<file path="config.mk">
export PLATFORM = ihp-sg13g2
export DESIGN_NAME = fb_bank_sequencer
export DESIGN_NICKNAME = d
export VERILOG_FILES = /design/src/rtl/fb_bank_sequencer.sv
export SDC_FILE = /design/constraint.sdc
export NUM_CORES = 1
export LEC_CHECK = 0
export BUFFER_PORTS_ARGS = -buffer_cell sg13g2_buf_1
export CORE_UTILIZATION = 40
export CTS_CLUSTER_DIAMETER = 60
export CTS_CLUSTER_SIZE = 4
export DETAILED_ROUTE_END_ITERATION = 16
export PLACE_DENSITY = 0.72
export RECOVER_POWER = 50
export SYNTH_ARGS = -nofsm -noshare
export SYNTH_HDL_FRONTEND = slang
export SYNTH_SLANG_ARGS = --single-unit
</file>
<file path="constraint.sdc">
create_clock -name clk_133M -period 3.6 [get_ports clk_133M]
set_input_delay 0.54 -clock clk_133M [delete_from_list [all_inputs] [get_ports clk_133M]]
set_output_delay 0.54 -clock clk_133M [all_outputs]
set_load 0.01 [all_outputs]
</file>
<file path="src/rtl/fb_bank_sequencer.sv">
// Frame-buffer sequencer: camera burst writes, VGA burst reads, bank rotation
// so the VGA side only ever reads a fully written frame.
`timescale 1ns/1ps
module fb_bank_sequencer #(
  parameter int COL_W            = 9,
  parameter int ROW_W            = 13,
  parameter int BANK_W           = 2,
  parameter int NUM_BANKS        = 3,
  parameter int BURSTS_PER_FRAME = 750,
  parameter int FIFO_W           = 11,
  parameter int WR_THRESH        = 512,
  parameter int RD_THRESH        = 512
) (
  input  logic                          clk_133M,
  input  logic                          rst_133,
  input  logic                          cam_vsyn,
  input  logic                          vga_vsyn,
  input  logic [FIFO_W-1:0]             wr_fifo_used,
  input  logic [FIFO_W-1:0]             rd_fifo_used,
  input  logic                          wr_sdram_ack,
  input  logic                          rd_sdram_ack,
  output logic                          wr_sdram_req,
  output logic [BANK_W+ROW_W+COL_W-1:0] wr_sdram_add,
  output logic                          rd_sdram_req,
  output logic [BANK_W+ROW_W+COL_W-1:0] rd_sdram_add,
  output logic                          clear_wrsdram_fifo,
  output logic                          clear_rdsdram_fifo,
  output logic [BANK_W-1:0]             cam_bank,
  output logic [BANK_W-1:0]             vga_bank,
  output logic                          frame_valid,
  output logic                          frame_drop,
  output logic                          short_frame
);

  localparam logic [ROW_W-1:0]  BPF  = ROW_W'(BURSTS_PER_FRAME);
  localparam logic [FIFO_W-1:0] WR_T = FIFO_W'(WR_THRESH);
  localparam logic [FIFO_W-1:0] RD_T = FIFO_W'(RD_THRESH);

  typedef enum logic {W_IDLE, W_REQ} wr_state_t;
  typedef enum logic {R_IDLE, R_REQ} rd_state_t;

  wr_state_t         wr_state, wr_state_nxt;
  rd_state_t         rd_state, rd_state_nxt;
  logic [2:0]        cam_sync, vga_sync;
  logic              cam_start, vga_start;
  logic [ROW_W-1:0]  wr_cnt, rd_cnt;
  logic [BANK_W-1:0] last_done;
  logic              wr_en, consumed;

  logic              frame_done, short_cond, drop_cond, found, consumed_nxt;
  logic [BANK_W-1:0] last_nxt, vga_nxt, cam_nxt;

  assign cam_start = cam_sync[2] & ~cam_sync[1];
  assign vga_start = ~vga_sync[2] & vga_sync[1];

  // Bank selection sees last_done/vga_bank as they will be after any
  // same-cycle promotion and VGA frame start.
  always_comb begin
    frame_done   = wr_en && (wr_cnt == BPF);
    short_cond   = wr_en && !frame_done && frame_valid;
    last_nxt     = (cam_start && frame_done) ? cam_bank : last_done;
    vga_nxt      = vga_start ? last_nxt : vga_bank;
    consumed_nxt = vga_start ? 1'b1 : ((cam_start && frame_done) ? 1'b0 : consumed);
    cam_nxt      = cam_bank;
    drop_cond    = 1'b0;
    found        = 1'b0;
    if (NUM_BANKS == 2) begin
      cam_nxt   = (vga_nxt == '0) ? BANK_W'(1) : '0;
      drop_cond = (cam_nxt == last_nxt) && !consumed_nxt;
    end else begin
      for (int unsigned i = 0; i < NUM_BANKS; i++) begin
        if (!found && BANK_W'(i) != vga_nxt && BANK_W'(i) != last_nxt) begin
          cam_nxt = BANK_W'(i);
          found   = 1'b1;
        end
      end
    end
  end

  always_ff @(posedge clk_133M) begin
    if (rst_133) begin
      wr_state <= W_IDLE;
      rd_state <= R_IDLE;
    end else begin
      wr_state <= wr_state_nxt;
      rd_state <= rd_state_nxt;
    end
  end

  always_comb begin
    wr_state_nxt = wr_state;
    rd_state_nxt = rd_state;
    case (wr_state)
      W_IDLE: if (!cam_start && wr_fifo_used >= WR_T && wr_cnt < BPF && wr_en)
                wr_state_nxt = W_REQ;
      W_REQ:  if (cam_start || wr_sdram_ack) wr_state_nxt = W_IDLE;
      default: wr_state_nxt = W_IDLE;
    endcase
    case (rd_state)
      R_IDLE: if (!vga_start && rd_fifo_used <= RD_T && rd_cnt < BPF && frame_valid)
                rd_state_nxt = R_REQ;
      R_REQ:  if (vga_start || rd_sdram_ack) rd_state_nxt = R_IDLE;
      default: rd_state_nxt = R_IDLE;
    endcase
    wr_sdram_req = (wr_state == W_REQ);
    rd_sdram_req = (rd_state == R_REQ);
    wr_sdram_add = {cam_bank, wr_cnt, COL_W'(0)};
    rd_sdram_add = {vga_bank, rd_cnt, COL_W'(0)};
  end

  always_ff @(posedge clk_133M) begin
    if (rst_133) begin
      cam_sync           <= '0;
      vga_sync           <= '0;
      wr_cnt             <= '0;
      rd_cnt             <= '0;
      cam_bank           <= '0;
      vga_bank           <= '0;
      last_done          <= '0;
      wr_en              <= 1'b0;
      consumed           <= 1'b0;
      frame_valid        <= 1'b0;
      frame_drop         <= 1'b0;
      short_frame        <= 1'b0;
      clear_wrsdram_fifo <= 1'b0;
      clear_rdsdram_fifo <= 1'b0;
    end else begin
      cam_sync           <= {cam_sync[1:0], cam_vsyn};
      vga_sync           <= {vga_sync[1:0], vga_vsyn};
      clear_wrsdram_fifo <= cam_start;
      clear_rdsdram_fifo <= vga_start;
      short_frame        <= cam_start && short_cond;
      frame_drop         <= cam_start && drop_cond;
      consumed           <= consumed_nxt;
      if (cam_start) begin
        last_done   <= last_nxt;
        frame_valid <= frame_valid | frame_done;
        cam_bank    <= cam_nxt;
        wr_en       <= !drop_cond;
        wr_cnt      <= '0;
      end else if (wr_state == W_REQ && wr_sdram_ack) begin
        wr_cnt <= wr_cnt + ROW_W'(1);
      end
      if (vga_start) begin
        vga_bank <= vga_nxt;
        rd_cnt   <= '0;
      end else if (rd_state == R_REQ && rd_sdram_ack) begin
        rd_cnt <= rd_cnt + ROW_W'(1);
      end
    end
  end

  always_ff @(posedge clk_133M) begin
    if (!rst_133) assert (!(wr_en && cam_bank == vga_bank));
  end

endmodule

</file>
<file path="ihp-sg13g2_excerpts/config.mk">
# Excerpt of ihp-sg13g2/config.mk
# A value set with ?= is a default, which the design's own settings replace.
export DONT_USE_CELLS += \
sg13g2_lgcp_1 \
sg13g2_sighold \
sg13g2_slgcp_1 \
sg13g2_dfrbp_2
export CORE_MARGIN ?= 17.5
export PLACE_DENSITY ?= 0.65
export MIN_ROUTING_LAYER    ?= Metal2
export MAX_ROUTING_LAYER    ?= Metal5
</file>
<file path="ihp-sg13g2_excerpts/tech.lef">
# Excerpt of ihp-sg13g2/lef/sg13g2_tech.lef
LAYER Metal2
  TYPE ROUTING ;
  DIRECTION VERTICAL ;
  PITCH 0.48 ;
  WIDTH 0.20 ;
END Metal2
LAYER Metal3
  TYPE ROUTING ;
  DIRECTION HORIZONTAL ;
  PITCH 0.42 ;
  WIDTH 0.20 ;
END Metal3
LAYER Metal4
  TYPE ROUTING ;
  DIRECTION VERTICAL ;
  PITCH 0.48 ;
  WIDTH 0.20 ;
END Metal4
LAYER Metal5
  TYPE ROUTING ;
  DIRECTION HORIZONTAL ;
  PITCH 0.42 ;
  WIDTH 0.20 ;
END Metal5
# Excerpt of ihp-sg13g2/lef/sg13g2_stdcell.lef
SITE CoreSite
  CLASS CORE ;
  SIZE 0.48 BY 3.78 ;
END CoreSite
</file>
<file path="ihp-sg13g2_excerpts/setRC.tcl">
# Excerpt of ihp-sg13g2/setRC.tcl
# kohm/um and pF/um, for estimates until the routed wires are extracted.
set_layer_rc -layer Metal2 -resistance 2.53519E-03 -capacitance 1.69121E-04
set_layer_rc -layer Metal3 -resistance 1.54329E-03 -capacitance 1.82832E-04
set_layer_rc -layer Metal4 -resistance 6.31424E-04 -capacitance 1.66454E-04
set_layer_rc -layer Metal5 -resistance 6.84051E-04 -capacitance 8.57431E-05
set_wire_rc -signal -resistance 2.07259E-03 -capacitance 1.73072E-04
set_wire_rc -clock -resistance 2.48603E-03 -capacitance 1.44812E-04
</file>
<file path="ihp-sg13g2_excerpts/cells.lib">
/* Parts of the Liberty data used for synthesis and timing (excerpt, values as in the source).
   Cells: for some kinds of gate, the type with the most total area after synthesis (run 1). Some
   cells of the worst setup path after synthesis (run 1) are included. Delay tables are given for
   some arcs of that path, cut to the rows and columns near its slews and loads. Where several
   tables fit an arc's edges, the slowest sets its delay; tables that set no delay on this path are
   left out. Other cells, attributes and tables are omitted. */
/* ihp-sg13g2/lib/sg13g2_stdcell_typ_1p20V_25C.lib */
library (sg13g2_stdcell_typ_1p20V_25C) {
  delay_model : table_lookup;
  capacitive_load_unit (1,pf);
  leakage_power_unit : "1pW";
  time_unit : "1ns";
  voltage_unit : "1V";
  input_threshold_pct_fall : 50;
  input_threshold_pct_rise : 50;
  nom_temperature : 25;
  nom_voltage : 1.2;
  output_threshold_pct_fall : 50;
  output_threshold_pct_rise : 50;
  slew_lower_threshold_pct_fall : 20;
  slew_lower_threshold_pct_rise : 20;
  slew_upper_threshold_pct_fall : 80;
  slew_upper_threshold_pct_rise : 80;
  operating_conditions (sg13g2_stdcell_typ_1p20V_25C) {
    process : 1;
    temperature : 25;
    voltage : 1.2;
  }
  lu_table_template (TIMING_DELAY_7x7ds1) {
    variable_1 : input_net_transition;
    variable_2 : total_output_net_capacitance;
  }
  cell (sg13g2_and4_1) {
    area : 14.5152;
    pin (X) {
      direction : "output";
      function : "(A*B*C*D)";
      max_capacitance : 0.3;
      timing () {
        related_pin : "C";
        timing_sense : positive_unate;
        timing_type : combinational;
        cell_rise (TIMING_DELAY_7x7ds1) {
          index_1 ("0.0186, 0.0966");
          index_2 ("0.001, 0.0234");
          values ( \
            "0.135677, 0.218892", \
            "0.163985, 0.247489" \
          );
        }
      }
    }
    pin (A) {
      direction : "input";
      capacitance : 0.00236977;
      rise_capacitance : 0.0023564;
      fall_capacitance : 0.00238314;
    }
    pin (B) {
      direction : "input";
      capacitance : 0.00249579;
      rise_capacitance : 0.00253026;
      fall_capacitance : 0.00246131;
    }
    pin (C) {
      direction : "input";
      capacitance : 0.00249119;
      rise_capacitance : 0.00253497;
      fall_capacitance : 0.00244741;
    }
    pin (D) {
      direction : "input";
      capacitance : 0.00249915;
      rise_capacitance : 0.00255237;
      fall_capacitance : 0.00244592;
    }
  }
  cell (sg13g2_buf_1) {
    area : 7.2576;
    cell_leakage_power : 110.317;
    pin (X) {
      direction : "output";
      function : "A";
      max_capacitance : 0.3;
    }
    pin (A) {
      direction : "input";
      capacitance : 0.00226339;
      rise_capacitance : 0.00229273;
      fall_capacitance : 0.00223405;
    }
  }
  cell (sg13g2_dfrbpq_1) {
    area : 48.9888;
    cell_leakage_power : 510.516;
    pin (Q) {
      direction : "output";
      function : "IQ";
      max_capacitance : 0.3;
    }
    pin (CLK) {
      direction : "input";
      capacitance : 0.00276968;
      rise_capacitance : 0.00296935;
      fall_capacitance : 0.00253673;
    }
    pin (D) {
      direction : "input";
      capacitance : 0.00141962;
      rise_capacitance : 0.00140953;
      fall_capacitance : 0.00142972;
    }
    pin (RESET_B) {
      direction : "input";
      capacitance : 0.00508666;
      rise_capacitance : 0.00509659;
      fall_capacitance : 0.00507838;
    }
    ff (IQ,IQN) {
      clear : "RESET_B'";
      clocked_on : "CLK";
      next_state : "D";
    }
  }
  cell (sg13g2_nand2_1) {
    area : 7.2576;
    cell_leakage_power : 81.2456;
    pin (Y) {
      direction : "output";
      function : "!(A*B)";
      max_capacitance : 0.3;
    }
    pin (A) {
      direction : "input";
      capacitance : 0.00288593;
      rise_capacitance : 0.00292764;
      fall_capacitance : 0.00284422;
    }
    pin (B) {
      direction : "input";
      capacitance : 0.00297812;
      rise_capacitance : 0.00309603;
      fall_capacitance : 0.0028602;
    }
  }
  cell (sg13g2_nand4_1) {
    area : 10.8864;
    pin (Y) {
      direction : "output";
      function : "!(A*B*C*D)";
      max_capacitance : 0.3;
      timing () {
        related_pin : "D";
        timing_sense : negative_unate;
        timing_type : combinational;
        cell_fall (TIMING_DELAY_7x7ds1) {
          index_1 ("0.0186, 0.0966, 0.174");
          index_2 ("0.001, 0.0234");
          values ( \
            "0.0829563, 0.26089", \
            "0.108794, 0.289985", \
            "0.1265, 0.313436" \
          );
        }
      }
    }
    pin (A) {
      direction : "input";
      capacitance : 0.00287103;
      rise_capacitance : 0.00290247;
      fall_capacitance : 0.00283958;
    }
    pin (B) {
      direction : "input";
      capacitance : 0.00301034;
      rise_capacitance : 0.00310698;
      fall_capacitance : 0.00291369;
    }
    pin (C) {
      direction : "input";
      capacitance : 0.00302907;
      rise_capacitance : 0.00313842;
      fall_capacitance : 0.00291972;
    }
    pin (D) {
      direction : "input";
      capacitance : 0.00299934;
      rise_capacitance : 0.00312127;
      fall_capacitance : 0.00287742;
    }
  }
  cell (sg13g2_nor2_1) {
    area : 7.2576;
    cell_leakage_power : 82.9235;
    pin (Y) {
      direction : "output";
      function : "!(A+B)";
      max_capacitance : 0.3;
      timing () {
        related_pin : "B";
        timing_sense : negative_unate;
        timing_type : combinational;
        cell_rise (TIMING_DELAY_7x7ds1) {
          index_1 ("0.0186, 0.0966, 0.174");
          index_2 ("0.001, 0.0234");
          values ( \
            "0.0354437, 0.167884", \
            "0.0583183, 0.203188", \
            "0.0706742, 0.236449" \
          );
        }
      }
    }
    pin (A) {
      direction : "input";
      capacitance : 0.00304068;
      rise_capacitance : 0.00301218;
      fall_capacitance : 0.00306918;
    }
    pin (B) {
      direction : "input";
      capacitance : 0.00291906;
      rise_capacitance : 0.00299277;
      fall_capacitance : 0.00284534;
    }
  }
  cell (sg13g2_nor3_2) {
    area : 16.3296;
    pin (Y) {
      direction : "output";
      function : "!(A+B+C)";
      max_capacitance : 0.6;
      timing () {
        related_pin : "C";
        timing_sense : negative_unate;
        timing_type : combinational;
        cell_rise (TIMING_DELAY_7x7ds1) {
          index_1 ("0.0966, 0.174, 0.3294");
          index_2 ("0.001, 0.0468, 0.078");
          values ( \
            "0.0695274, 0.282839, 0.420789", \
            "0.0837911, 0.313448, 0.451341", \
            "0.103388, 0.372808, 0.514885" \
          );
        }
      }
    }
    pin (A) {
      direction : "input";
      capacitance : 0.00575969;
      rise_capacitance : 0.00569391;
      fall_capacitance : 0.00582547;
    }
    pin (B) {
      direction : "input";
      capacitance : 0.0057518;
      rise_capacitance : 0.00575015;
      fall_capacitance : 0.00575344;
    }
    pin (C) {
      direction : "input";
      capacitance : 0.00557185;
      rise_capacitance : 0.00574315;
      fall_capacitance : 0.00540054;
    }
  }
  cell (sg13g2_xor2_1) {
    area : 14.5152;
    cell_leakage_power : 184.817;
    pin (X) {
      direction : "output";
      function : "(A^B)";
      max_capacitance : 0.3;
      timing () {
        related_pin : "B";
        timing_sense : positive_unate;
        timing_type : combinational;
        when : "!A";
        cell_fall (TIMING_DELAY_7x7ds1) {
          index_1 ("0.0966, 0.174");
          index_2 ("0.001, 0.0234");
          values ( \
            "0.112178, 0.174534", \
            "0.133433, 0.197358" \
          );
        }
      }
    }
    pin (A) {
      direction : "input";
      capacitance : 0.00574527;
      rise_capacitance : 0.00581365;
      fall_capacitance : 0.00567688;
    }
    pin (B) {
      direction : "input";
      capacitance : 0.00513561;
      rise_capacitance : 0.00521677;
      fall_capacitance : 0.00505445;
    }
  }
}
</file>
**After elaboration in Yosys (flattened, before gate mapping)**

Cells that the tools add are included.

- Register bits after elaboration: 45
- Output and inout port bits: 59
- Logic and storage cells: 76

- Add/subtract/negate cells: 2
- Order comparisons: 4
- Equal/unequal tests: 5
- Multiplexer cells: 13
- Bitwise logic cells: 7
- Reductions and logical operators: 31

Operators with widths:

| kind | number |
|---|---|
| $add A13 B1 Y13 const B | 2 |
| $lt A13 B10 Y1 const B | 2 |
| $logic_and A1 B1 Y1 | 18 |
| $eq A13 B10 Y1 const B | 1 |
| $ge A11 B10 Y1 const B | 1 |
| $le A11 B10 Y1 const B | 1 |
| $mux W2 | 5 |
| $mux W1 | 6 |
| $logic_not A1 Y1 | 5 |
| $ne A1 B2 Y1 const A | 2 |
| $ne A2 B2 Y1 const A | 2 |
| $not A1 Y1 | 4 |
| $pmux W1 S2 | 2 |
| $reduce_bool A2 Y1 | 2 |
| $reduce_or A2 Y1 | 2 |
| $reduce_bool A3 Y1 | 1 |
| $and A1 B1 Y1 | 2 |
| $logic_or A1 B1 Y1 | 2 |
| $reduce_and A2 Y1 | 1 |
| $or A1 B1 Y1 | 1 |

**Logic depth before layout (Yosys ltp)**

Gate-level depths: netlist (run 1).

- Word-level depth: 17
- Gate-level depth with buffers: 6

**Worst setup path after synthesis (run 1)**

Ideal clock, no wire load.

- Kind: input -> register
- Start point: input port wr_sdram_ack
- End point: register wr_cnt[11]
- Setup time: 122 ps
- Arrival time: 1363 ps
- Required time: 3478 ps
- Setup slack: 2115 ps
- Stages: 6
- Path buffers: 0
- Cells stage by stage: and4_1 nand4_1 nor3_2 nand4_1 xor2_1 nor2_1

- Cells in the longest elaborated chain, start to end: 1

Ends and longest elaborated chain:

| what | RTL line | source |
|---|---|---|
| start: declaration | 20 | `input logic wr_sdram_ack,` |
| $logic_and A1 B1 Y1 | 141 | `end else if (wr_state == W_REQ && wr_sdram_ack) begin` |
| end signal: assignment | 142 | `wr_cnt <= wr_cnt + ROW_W'(1);` |
| end: declaration | 46 | `logic [ROW_W-1:0] wr_cnt, rd_cnt;` |

No other way between the ends.
A chain may end at the register's enable or synchronous reset.

**Worst setup path after layout (run 1)**

Same ends and word-level chain as after synthesis.

**Use of the excerpt's cells after synthesis (run 1)**

Instances and area:

| library cell | number | total area (um2) |
|---|---|---|
| dfrbpq_1 | 45 | 2204.5 |
| nor2_1 | 42 | 304.8 |
| xor2_1 | 16 | 232.2 |
| buf_1 | 26 | 188.7 |
| nand2_1 | 19 | 137.9 |
| and4_1 | 5 | 72.6 |
| nand4_1 | 6 | 65.3 |
| nor3_2 | 3 | 49.0 |
| other types (23) | 87 | 919.9 |
| all cells | 249 | 4174.9 |

**Cell delays on the worst setup path before layout (run 1)**

Ideal clock, no wire load.

- Kind: input -> register
- Arrival at the input port: 0.5400 ns

Arcs:

| library cell | timing arc | edges | input transition (ns) | output load (pF) | arc delay (ns) | output arrival (ns) |
|---|---|---|---|---|---|---|
| and4_1 | C -> X | rise -> rise | 0.0000 | 0.0170 | 0.1882 | 0.7282 |
| nand4_1 | D -> Y | rise -> fall | 0.0929 | 0.0105 | 0.1841 | 0.9123 |
| nor3_2 | C -> Y | fall -> rise | 0.1596 | 0.0113 | 0.1322 | 1.0445 |
| nand4_1 | D -> Y | rise -> fall | 0.1251 | 0.0050 | 0.1485 | 1.1930 |
| xor2_1 | B -> X | fall -> fall | 0.1106 | 0.0028 | 0.1212 | 1.3142 |
| nor2_1 | B -> Y | fall -> rise | 0.0542 | 0.0014 | 0.0484 | 1.3626 |

- Arrival time: 1.3626 ns
- Required time: 3.4778 ns
- Setup slack: 2.1152 ns

==> key figures, run 1 <==
Logic synthesis
  • Synth Cell Area: 4175 um2
  • #FFs+latches synth: 45
  • Post-synthesis sequential area ratio: 52.80%
  • Ys Warns: 1
  • Post-Synthesis Cells: around 250
  • Synth top area cells: dfrbpq_1, nor2_1, xor2_1
  • Top-count cell post-synth: dfrbpq_1
  • Syn Area/Cell: ~17 um2
  • Cell taking the most area after synthesis: dfrbpq_1
  • Netlist cell types: 31
  • Dominant synthesized flop cell: dfrbpq_1
  • Top post-synthesis cells by count: dfrbpq_1, nor2_1, buf_1
  • Yosys top cell area share: 52.80%

Detailed routing
  • Routed length per instance: about 20 um
  • Vias per cell: between 4 and 5
  • Final ANT Viol Nets: 0
  • Drt pass-1 iters: 4
  • Via count: 1,731
  • WL final: roughly 7400 um
  • Post-route DRC: 0
  • DR iter-0 viols: about 130

CTS
  • Post-cts resize count: 0
  • Number of buffers created by CTS: 9
  • Longest Clk Path Bufs: 2
  • Root Buffer: buf_4
  • Clock Latency Late Sink: 0.23 ns
  • Clk sinks: between 40 and 50
  • Post-CTS Repair Setup Buffers: 0
  • Post-CTS Hold Fix Bufs: 0
  • Clock transition at the registers of the reported paths: 0.04 ns
  • CTS tree: built
  • H-tree levels: 3

Die
  • Core area: 10,000 um2
  • Die Width: 137.2 um
  • I/O Pins: 87
  • Well Taps: 0
  • Die Footprint: approximately 19,000 um2
  • Initial Utilization: 41.75%
  • Die span in y: 137.2 um
  • Site Rows: 26

Critical path
  • Critical Path Fanout Max: 5
  • Worst Setup End Kind: register
  • WP data required: 3.70 ns
  • Arrival time at the worst endpoint: 1.61 ns
  • Setup CP Type: in2reg
  • CP Launch Type: input pin
  • R2R Setup Slk: 2.14 ns

Layout
  • Fin cells: between 300 and 400
  • Filler cell count: 600
  • Cell area after layout: 5026 um2
  • Ant diodes: 0
  • Area grow syn2layout: 20.38%
  • # nets final: between 300 and 400
  • Area of the multi-input gates: 1716 um2
  • Share of post-route cells with drive strength above 1: 5.292%
  • FF+latch area: 2205 um2

Timing
  • Worst Tran Pin Value: 0.3273 ns
  • Hold Fails Final Rpt: 0
  • Worst Skew: between 0.005 and 0.006 ns
  • Fin. max-slew vios: 0
  • Setup Viol. Count Final: 0
  • Sum Neg Setup Slack: 0 ns
  • Fin crit share: 41.90%
  • Max-fanout violation count: 0
  • Relative slew margins: 86.95%
  • Final min period: 1.508 ns
  • Max Freq: roughly 0.66 GHz
  • RSZ-0062 raised after global routing: no

Power and ir drop
  • Max VDD drop: 0.001624 V
  • Leakage: 324.3 nW
  • Power Density: approximately 180 nW/um2

Placement
  • Buffers on Ports: 58
  • Placed Area: 4886 um2
  • Gpl congestion: 0.5435
  • Dpl cells: 347
  • Hpwl dp: 5947 um

Outcome
  • Status: completed

GRT
  • Total Routing Usage GR: under 10%
  • First-pass GRT wire length: 11,710 um
  • Number of global-route vias before repair: 1,843
  • Initial antenna violation count: 0
  • Largest net degree at the start of global routing: 9
  • Global route overflow: 0

Min path
  • Hold Path Class: reg2reg

Run
  • Max_cap viols: 0
-- cell type report --
class	instances	area share, %
Sequential cell	45	43.86
Multi-Input combinational cell	168	34.15
Tie cell	64	9.242
Timing Repair Buffer	62	8.953
Clock buffer	9	2.599
Inverter	8	0.8664
Clock inverter	3	0.3249
-- report_power, final --
part | switching, mW | internal [mW]
clock | 0.108 | 0.0943
sequential | 0.00163 | 0.679
combinational | 0.0221 | 0.00984
-- cell usage in the layout (no fill, tap or decap), drive strengths merged --
| master | n |
|---|---|
| a221oi | 1 |
| nor2 | 45 |
| tielo | 19 |
| and2 | 2 |
| and3 | 1 |
| buf | 71 |
| nor2b | 10 |
| nor3 | 6 |
| a21oi | 6 |
| xnor2 | 10 |
| a21o | 1 |
| nand3 | 12 |
| nand3b | 1 |
| nand2b | 8 |
| and4 | 5 |
| or4 | 1 |
| tiehi | 45 |
| nand4 | 6 |
| inv | 11 |
| dfrbpq | 45 |
| xor2 | 16 |
| o21ai | 7 |
| nor4 | 1 |
| or2 | 3 |
| nand2 | 19 |
| mux2 | 7 |
-- final timing paths --
check | cells past startpoint | end | start
min | 1 | vga_sync[1]$_SDFF_PP0_ | vga_sync[0]$_SDFF_PP0_
max | 7 | wr_cnt[11]$_SDFFE_PP0P_ | wr_sdram_ack
min reg2reg | 1 | vga_sync[1]$_SDFF_PP0_ | vga_sync[0]$_SDFF_PP0_
max reg2reg | 6 | cam_bank[1]$_SDFFE_PP0P_ | wr_cnt[9]$_SDFFE_PP0P_
-- logic make-up after synthesis --
group                     count (synthesis)  synth area share [%]
muxes                                     7                 3.129
other                                     2                0.3477
AOI/OAI and AO/OA                        15                 3.477
buffers and inverters                    34                 5.563
DFF                                      45                 52.80
and+or+nand+nor                         120                 25.64
xor gates and xnor gates                 26                 9.040
-- critical path, stage by stage --
cell     delay (ns)
buf_1          0.08
and4_1         0.23
nand4_1        0.22
nor3_2         0.17
nand4_1        0.17
xor2_1         0.13
nor2_1         0.07
-- registers in the layout, indices dropped and copies added, names as in the netlist, 2 cells and up --
signal / cells
wr_cnt: 13
vga_bank: 2
cam_sync: 3
vga_sync: 3
rd_cnt: 13
cam_bank: 2
last_done: 2
-- stage by stage --
step	power [mW]	hold slack [ns]	utilization [%]	worst slack [ns]
finish	0.9160	0.2616	50.25	2.092
global route	0.9499	0.2704	50.25	1.982
global placement	0.7202	0.2487	48.86	1.888
detailed placement	0.7208	0.2498	48.86	1.849
floorplan	0.7145	0.2365	-	2.115
CTS	0.9230	0.2626	50.33	2.089
-- layer usage --
layer / track usage [%] / vias to the layer above / wire length, um
Metal5: 0 / - / 0
Metal4: 0 / 0 / 79
Metal3: 8.964 / 11 / 3490
Metal2: 13.81 / 735 / 3818
Metal1: - / 985 / -
Note: power is estimated with default switching activity, not from simulation.
==> run 2: changes to the inputs <==
clock period = 1.6 ns   (was 3.6 ns; I/O delays follow)
==> run 2 against run 1 <==
  * First-iteration DRC count increased by 5.4%
  * Combinational power increased by 120%
  * Non-clock buffer count increased by 2
  * Critical path depth decreased by 1
  * Worst hold slack got worse by 0.11 ns
  * Cell count increased by 0.56%
  * Sequential cell count unchanged
  * Critical path type is now reg2reg
  * Largest power group unchanged
  * Highest routed layer unchanged
==> key figures, run 2 (same netlist as run 1, synthesis figures left out) <==
Outcome
  • Status: completed

Layout
  • Share of post-route cells with drive strength above 1: 5.263% (-0.029 points)
  • Area grow syn2layout: 20.69%
  • Most frequent cells in the layout: buf_1, dfrbpq_1, tiehi
  • Cell area after layout: 5039 um2 (+0.25%)
  • Final core utilization: 50.38% (+0.13 points)
  • Ant diodes: 0 (unchanged)
  • Biggest regs: rd_cnt (13), wr_cnt (13)
  • Commonest non-fill, non-tap cell in the layout: buf_1
  • Filler cell count: 610 (+1.7%)
  • # nets final: 388 (+0.52%)

Timing
  • Hold Fails Final Rpt: 0 (unchanged)
  • Setup ws final: 0.2206 ns (-1.871 ns)
  • Worst Tran Pin Value: 0.2478 ns (-0.07945 ns)
  • Max-fanout violation count: 0 (unchanged)
  • Sum Neg Setup Slack: 0 ns (unchanged)
  • Worst Skew: 0.006344 ns (+0.001221 ns)
  • Fin crit share: 86.21%
  • Max Freq: 0.7249 GHz
  • Fin. max-slew vios: 0 (unchanged)
  • Final min period: 1.379 ns
  • Hold Slack: 0.1533 ns (-0.1082 ns)
  • Relative slew margins: 90.12% (+3.2 points)
  • RSZ-0062 raised after global routing: no
  • Setup Viol. Count Final: 0 (unchanged)

Detailed routing
  • Routed length per instance: 20.49 um (-0.45%)
  • Final ANT Viol Nets: 0 (unchanged)
  • Vias per cell: 4.737 (-1.8%)
  • WL final: 7397 um (+0.11%)
  • DR WL Metal3: 3464 um (-0.74%)
  • Drt pass-1 iters: 4 (unchanged)
  • DR iter-0 viols: 136 (+5.4%)
  • Metal4 WL: 71 um (-10%)
  • Via count: 1,710 (-1.2%)
  • Metal2 wire length: 3860 um (+1.1%)
  • Post-route DRC: 0 (unchanged)

CTS
  • Clock Latency Late Sink: 0.23 ns (about the same)
  • Post-CTS Hold Fix Bufs: 0 (unchanged)
  • Number of buffers created by CTS: 9 (unchanged)
  • Post-cts resize count: 0 (unchanged)
  • Post-CTS Repair Setup Buffers: 0 (unchanged)
  • Root Buffer: buf_4
  • Longest Clk Path Bufs: 2 (unchanged)
  • Clock transition at the registers of the reported paths: 0.04 ns (about the same)
  • CTS tree: built
  • Clk sinks: 45 (unchanged)
  • H-tree levels: 3 (unchanged)

GRT
  • Number of global-route vias before repair: 1,848 (+0.27%)
  • Initial antenna violation count: 0 (unchanged)
  • Largest net degree at the start of global routing: 9 (unchanged)
  • Metal4 Use GR: 0% (unchanged)
  • First-pass GRT wire length: 11,930 um (+1.9%)
  • GRT busiest layer: Metal2
  • Metal2 Use GR: 13.88% (+0.073 points)
  • Total Routing Usage GR: 5.609% (+0.063 points)
  • Global route overflow: 0 (unchanged)
  • Metal3 Track Usage GR: 9.129% (+0.17 points)

Die
  • Die Width: 137.2 um (unchanged)
  • Initial Utilization: 41.75% (unchanged)
  • Site Rows: 26 (unchanged)
  • Die span in y: 137.2 um (unchanged)
  • Well Taps: 0 (unchanged)
  • Die Footprint: 18,810 um2 (unchanged)
  • I/O Pins: 87 (unchanged)
  • Core area: 10,000 um2 (unchanged)

Critical path
  • CP Launch Type: register
  • R2r endpoint: cam_bank[1]$_SDFFE_PP0P_
  • R2r startpoint: wr_cnt[9]$_SDFFE_PP0P_
  • Arrival time at the worst endpoint: 1.47 ns (-0.14 ns)
  • R2R Setup Slk: 0.22 ns (-1.92 ns)
  • Worst Setup End Kind: register
  • Setup CP Type: reg2reg
  • WP data required: 1.70 ns (-2.00 ns)
  • Worst R2R Path Depth: 6 (unchanged)
  • Critical Path Fanout Max: 6 (+1)

Run
  • Max_cap viols: 0 (unchanged)

Min path
  • Worst Hold End: vga_sync[0]$_SDFF_PP0_
  • Hold Path Class: in2reg
  • Hold Crit Depth: 2 (+1)
  • Min-delay src: vga_vsyn

Power and ir drop
  • Sw frac: 14.24% (-0.19 points)
  • Power Density: 408.0 nW/um2 (+120%)
  • Seq pwr share: 74.6% (+0.3 points)
  • Clock power share: 22.0% (-0.2 points)
  • Leakage: 320.6 nW (-1.2%)
  • Max VDD drop: 0.003080 V (+90%)
  • Int Pwr: 1.763 mW (+120%)
  • Net switching power: 292.7 uW (+120%)
  • Combinational group share of total power: 3.5% (about the same)

Placement
  • Post-Place Setup Slack: 0.1647 ns (-1.684 ns)
  • Hpwl dp: 6032 um (+1.4%)
  • Gpl congestion: 0.5411 (-0.44%)
  • Buffers on Ports: 58 (unchanged)
  • Placed Area: 4901 um2 (+0.30%)
-- run 2: changes by cell type in the layout (fill, tap and decap cells not counted), sizes merged --
cell,change
buf,+2
-- run 2: layout make-up --
class                   count  area, um2  share of cell area [%]
clock buffers               9      130.6                   2.593
clock inverters             3      16.33                  0.3241
inverters                   8      43.55                  0.8642
multi-input cells         168       1715                   34.03
flip-flops and latches     45       2205                   43.75
tie cells                  64      464.5                   9.219
repair buffers             64      464.5                   9.219
-- run 2: stage by stage --
step / cells / power [mW]
6_report: 361 / 2.056
3_3_place_gp: 349 / 1.620
4_1_cts: 361 / 2.073
3_5_place_dp: 349 / 1.622
5_1_grt: 361 / 2.131
2_1_floorplan: 311 / 1.608
-- run 2: power by group through the flow --
stage	combinational [mW]	sequential, mW	clock (mW)
floorplan	0.0553	1.55	0
global placement	0.0678	1.55	0
detailed placement	0.0692	1.55	0
CTS	0.0694	1.53	0.472
global route	0.0826	1.53	0.518
finish	0.0716	1.53	0.452
-- run 2: layer usage --
| metal | up-vias | share of wire [%] |
|---|---|---|
| Metal5 | - | 0 |
| Metal2 | 707 | 52 |
| Metal1 | 989 | - |
| Metal4 | 0 | 0.96 |
| Metal3 | 14 | 47 |
-- run 2: critical path, stage by stage, from the launching register on --
cell and delay (ns):
dfrbpq_1 0.26, nor2b_2 0.15, nand4_1 0.15, nor3_2 0.25, mux2_2 0.24, mux2_1 0.12, o21ai_1 0.09
-- run 2: worst max-delay path by stage --
stage	slack, ns	depth (start not counted)	to	startpoint
2_1_floorplan	0.29	6	cam_bank[1]$_SDFFE_PP0P_	wr_cnt[9]$_SDFFE_PP0P_
4_1_cts	0.23	6	cam_bank[1]$_SDFFE_PP0P_	wr_cnt[9]$_SDFFE_PP0P_
3_5_place_dp	0.16	7	wr_cnt[11]$_SDFFE_PP0P_	wr_sdram_ack
3_3_place_gp	0.23	7	wr_cnt[11]$_SDFFE_PP0P_	wr_sdram_ack
5_1_grt	0.11	6	cam_bank[1]$_SDFFE_PP0P_	wr_cnt[9]$_SDFFE_PP0P_
6_report	0.22	6	cam_bank[1]$_SDFFE_PP0P_	wr_cnt[9]$_SDFFE_PP0P_
==> run 3: changes to the inputs <==
BUFFER_PORTS_ARGS = -buffer_cell sg13g2_buf_2   (was -buffer_cell sg13g2_buf_1)
PLACE_DENSITY = 0.75   (was 0.72)
SLEW_MARGIN = 20   (was default)
clock period = 1.2 ns   (was 1.6 ns; I/O delays follow)
==> run 3 against run 2 <==
  * The run now ends with setup timing unresolved
  * Critical path depth is 1 higher
  * Combinational power rose by 55%
  * Clock skew is 0.00075 ns higher
  * Global-route usage increased by 0.35 points
  * Clock power rose by 48%
  * Cell area increased by 10%
  * Setup slack worse by 0.24 ns
  * Die area did not move
  * First-iteration DRC count down 2.9%
  * Cell count up 12%
  * Sequential share of layout area is 3.8 points lower
  * Total power increased by 37%
  * Largest cell class unchanged
  * Highest routed layer unchanged
==> key figures, run 3 (same netlist as run 1, synthesis figures left out) <==
Outcome
  • Status: complete, but fails checks
  • Failing checks: setup timing

CTS
  • Clock transition at the registers of the reported paths: 0.05 ns (about the same)
  • Longest Clk Path Bufs: 2 (unchanged)
  • Number of buffers created by CTS: 9 (unchanged)
  • Clock Latency Late Sink: 0.23 ns (about the same)
  • H-tree levels: 3 (unchanged)
  • Clk sinks: 45 (unchanged)
  • CTS tree: built
  • Root Buffer: buf_4

Timing
  • Worst Tran Pin Value: 0.2492 ns (+0.001383 ns)
  • Relative slew margins: 90.06% (about the same)
  • Setup ws final: -0.02060 ns (-0.2412 ns)
  • Setup Viol. Count Final: 1 (+1)
  • Fin crit share: 101.7% (+16 points)
  • Worst Skew: 0.007096 ns (+0.0007520 ns)
  • Final min period: 1.221 ns (-0.1588 ns)
  • RSZ-0062 raised after global routing: yes
  • Fin. max-slew vios: 0 (unchanged)
  • Max Freq: 0.8193 GHz (+13%)
  • Max-fanout violation count: 0 (unchanged)
  • Hold Fails Final Rpt: 0 (unchanged)

Layout
  • Commonest non-fill, non-tap cell in the layout: buf_2
  • # nets final: 429 (+11%)
  • Biggest regs: rd_cnt (13), wr_cnt (13)
  • Ant diodes: 0 (unchanged)
  • Area grow syn2layout: 32.86%
  • Most frequent cells in the layout: buf_2, buf_1, tiehi
  • Share of post-route cells with drive strength above 1: 23.40% (+18 points)

Die
  • Core area: 10,000 um2 (unchanged)
  • Die span in y: 137.2 um (unchanged)
  • Die Width: 137.2 um (unchanged)
  • Site Rows: 26 (unchanged)
  • Initial Utilization: 41.75% (unchanged)
  • Die Footprint: 18,810 um2 (unchanged)
  • Well Taps: 0 (unchanged)
  • I/O Pins: 87 (unchanged)

Critical path
  • Arrival time at the worst endpoint: 1.33 ns (-0.14 ns)
  • Worst Setup End Kind: register
  • R2r startpoint: wr_en$_SDFFE_PP0P_
  • WP data required: 1.31 ns (-0.39 ns)
  • R2r endpoint: cam_bank[1]$_SDFFE_PP0P_
  • CP Launch Type: register
  • Worst R2R Path Depth: 7 (+1)
  • R2R Setup Slk: -0.02 ns (-0.24 ns)
  • Critical Path Fanout Max: 4 (-2)
  • Setup CP Type: reg2reg

GRT
  • Total Routing Usage GR: 5.962% (+0.35 points)
  • Metal2 Use GR: 14.35% (+0.47 points)
  • Number of global-route vias before repair: 1,999 (+8.2%)
  • GRT busiest layer: Metal2
  • Largest net degree at the start of global routing: 9 (unchanged)
  • Metal4 Use GR: 0% (unchanged)
  • First-pass GRT wire length: 12,600 um (+5.6%)
  • Initial antenna violation count: 0 (unchanged)
  • Metal3 Track Usage GR: 10.01% (+0.88 points)
  • Global route overflow: 0 (unchanged)

Power and ir drop
  • Seq pwr share: 72.3% (-2.3 points)
  • Combinational group share of total power: 3.9% (+0.4 points)
  • Sw frac: 15.03% (+0.79 points)
  • Int Pwr: 2.400 mW (+36%)
  • Power Density: 509.3 nW/um2 (+25%)
  • Clock power share: 23.8% (+1.8 points)
  • Pwr Total: 2.825 mW (+37%)
  • Net switching power: 424.6 uW (+45%)
  • Max VDD drop: 0.007317 V (+140%)
  • Leakage: 296.4 nW (-7.5%)

Min path
  • Hold Crit Depth: 2 (unchanged)
  • Hold Path Class: in2reg
  • Worst Hold End: vga_sync[0]$_SDFF_PP0_
  • Min-delay src: vga_vsyn

Detailed routing
  • WL final: 7991 um (+8.0%)
  • Drt pass-1 iters: 4 (unchanged)
  • Post-route DRC: 0 (unchanged)
  • Routed length per instance: 19.68 um (-3.9%)
  • Final ANT Viol Nets: 0 (unchanged)
  • DR iter-0 viols: 132 (-2.9%)
  • Via count: 1,909 (+12%)
  • Vias per cell: 4.702 (-0.74%)

Run
  • Max_cap viols: 0 (unchanged)

Placement
  • Hpwl dp: 6308 um (+4.6%)
  • Gpl congestion: 0.5471 (+1.1%)
  • Post-Place Setup Slack: -0.07153 ns (-0.2362 ns)
  • Buffers on Ports: 58 (unchanged)
run 3: changes by cell type in the layout (fill, tap and decap cells not counted), moves of 2 or more:
cell	change
dfrbpq_1	-7
dfrbpq_2	+7
buf_2	+60
buf_4	+2
nand2b_1	-2
nand2b_2	+2
a21oi_1	-2
a21oi_2	+2
buf_1	-18
run 3: power by group through the flow:
stage | clock, mW | combinational, mW | sequential, mW
2_1_floorplan | 0 | 0.0737 | 2.07
3_3_place_gp | 0 | 0.104 | 2.07
3_5_place_dp | 0 | 0.105 | 2.07
4_1_cts | 0.697 | 0.106 | 2.04
5_1_grt | 0.760 | 0.125 | 2.04
6_report | 0.671 | 0.111 | 2.04
run 3: what timing repair did:
item                                    4_1_cts  5_1_grt
pin swaps                                     3       10
endpoints found under the setup margin        3       12
hold buffers                                  0        0
setup buffers                                 4        6
gates cloned                                  0        0
resized for setup                             1        8
run 3: worst max path at each step:
stage / startpoint / endpoint / cells past startpoint
floorplan: wr_cnt[10]$_SDFFE_PP0P_ / cam_bank[1]$_SDFFE_PP0P_ / 6
global placement: wr_en$_SDFFE_PP0P_ / cam_bank[0]$_SDFFE_PP0P_ / 7
detailed placement: wr_en$_SDFFE_PP0P_ / cam_bank[0]$_SDFFE_PP0P_ / 7
CTS: wr_cnt[9]$_SDFFE_PP0P_ / cam_bank[1]$_SDFFE_PP0P_ / 7
global route: wr_en$_SDFFE_PP0P_ / cam_bank[1]$_SDFFE_PP0P_ / 7
finish: wr_en$_SDFFE_PP0P_ / cam_bank[1]$_SDFFE_PP0P_ / 7
run 3: critical path, cell delays in order (launching register included):
cell      delay, ns
dfrbpq_1       0.19
nor2b_2        0.11
nand4_1        0.16
nor3_2         0.11
buf_2          0.14
mux2_2         0.19
mux2_1         0.12
o21ai_1        0.08
run 3: routing by layer:
metal   part of all wire (%)  routed length [um]  vias to the layer above
Metal1                     -                   -                     1081
Metal2                    52                4149                      789
Metal3                    46                3687                       39
Metal4                   1.9                 154                        0
Metal5                     0                   0                        -
run 3: cell type report:
cell class,count,area (um2)
Clock buffer,13,159.7
Tie cell,64,464.5
Sequential cell,45,2217
Timing Repair Buffer,105,901.8
Inverter,8,43.55
Fill cell,588,4454
Clock inverter,3,16.33
Multi-Input combinational cell,168,1744
run 3: through the flow:
stage | TNS [ns] | hold WS, ns | instance area, um2 | utilization, % | std cells
floorplan | -0.04449 | 0.2365 | 4636 | - | 311
global placement | -0.03384 | 0.2485 | 5256 | 52.56 | 380
detailed placement | -0.1356 | 0.2501 | 5256 | 52.56 | 380
CTS | -0.1086 | 0.07591 | 5463 | 54.63 | 400
global route | -0.2641 | 0.05834 | 5547 | 55.46 | 406
finish | -0.02060 | 0.09430 | 5547 | 55.46 | 406
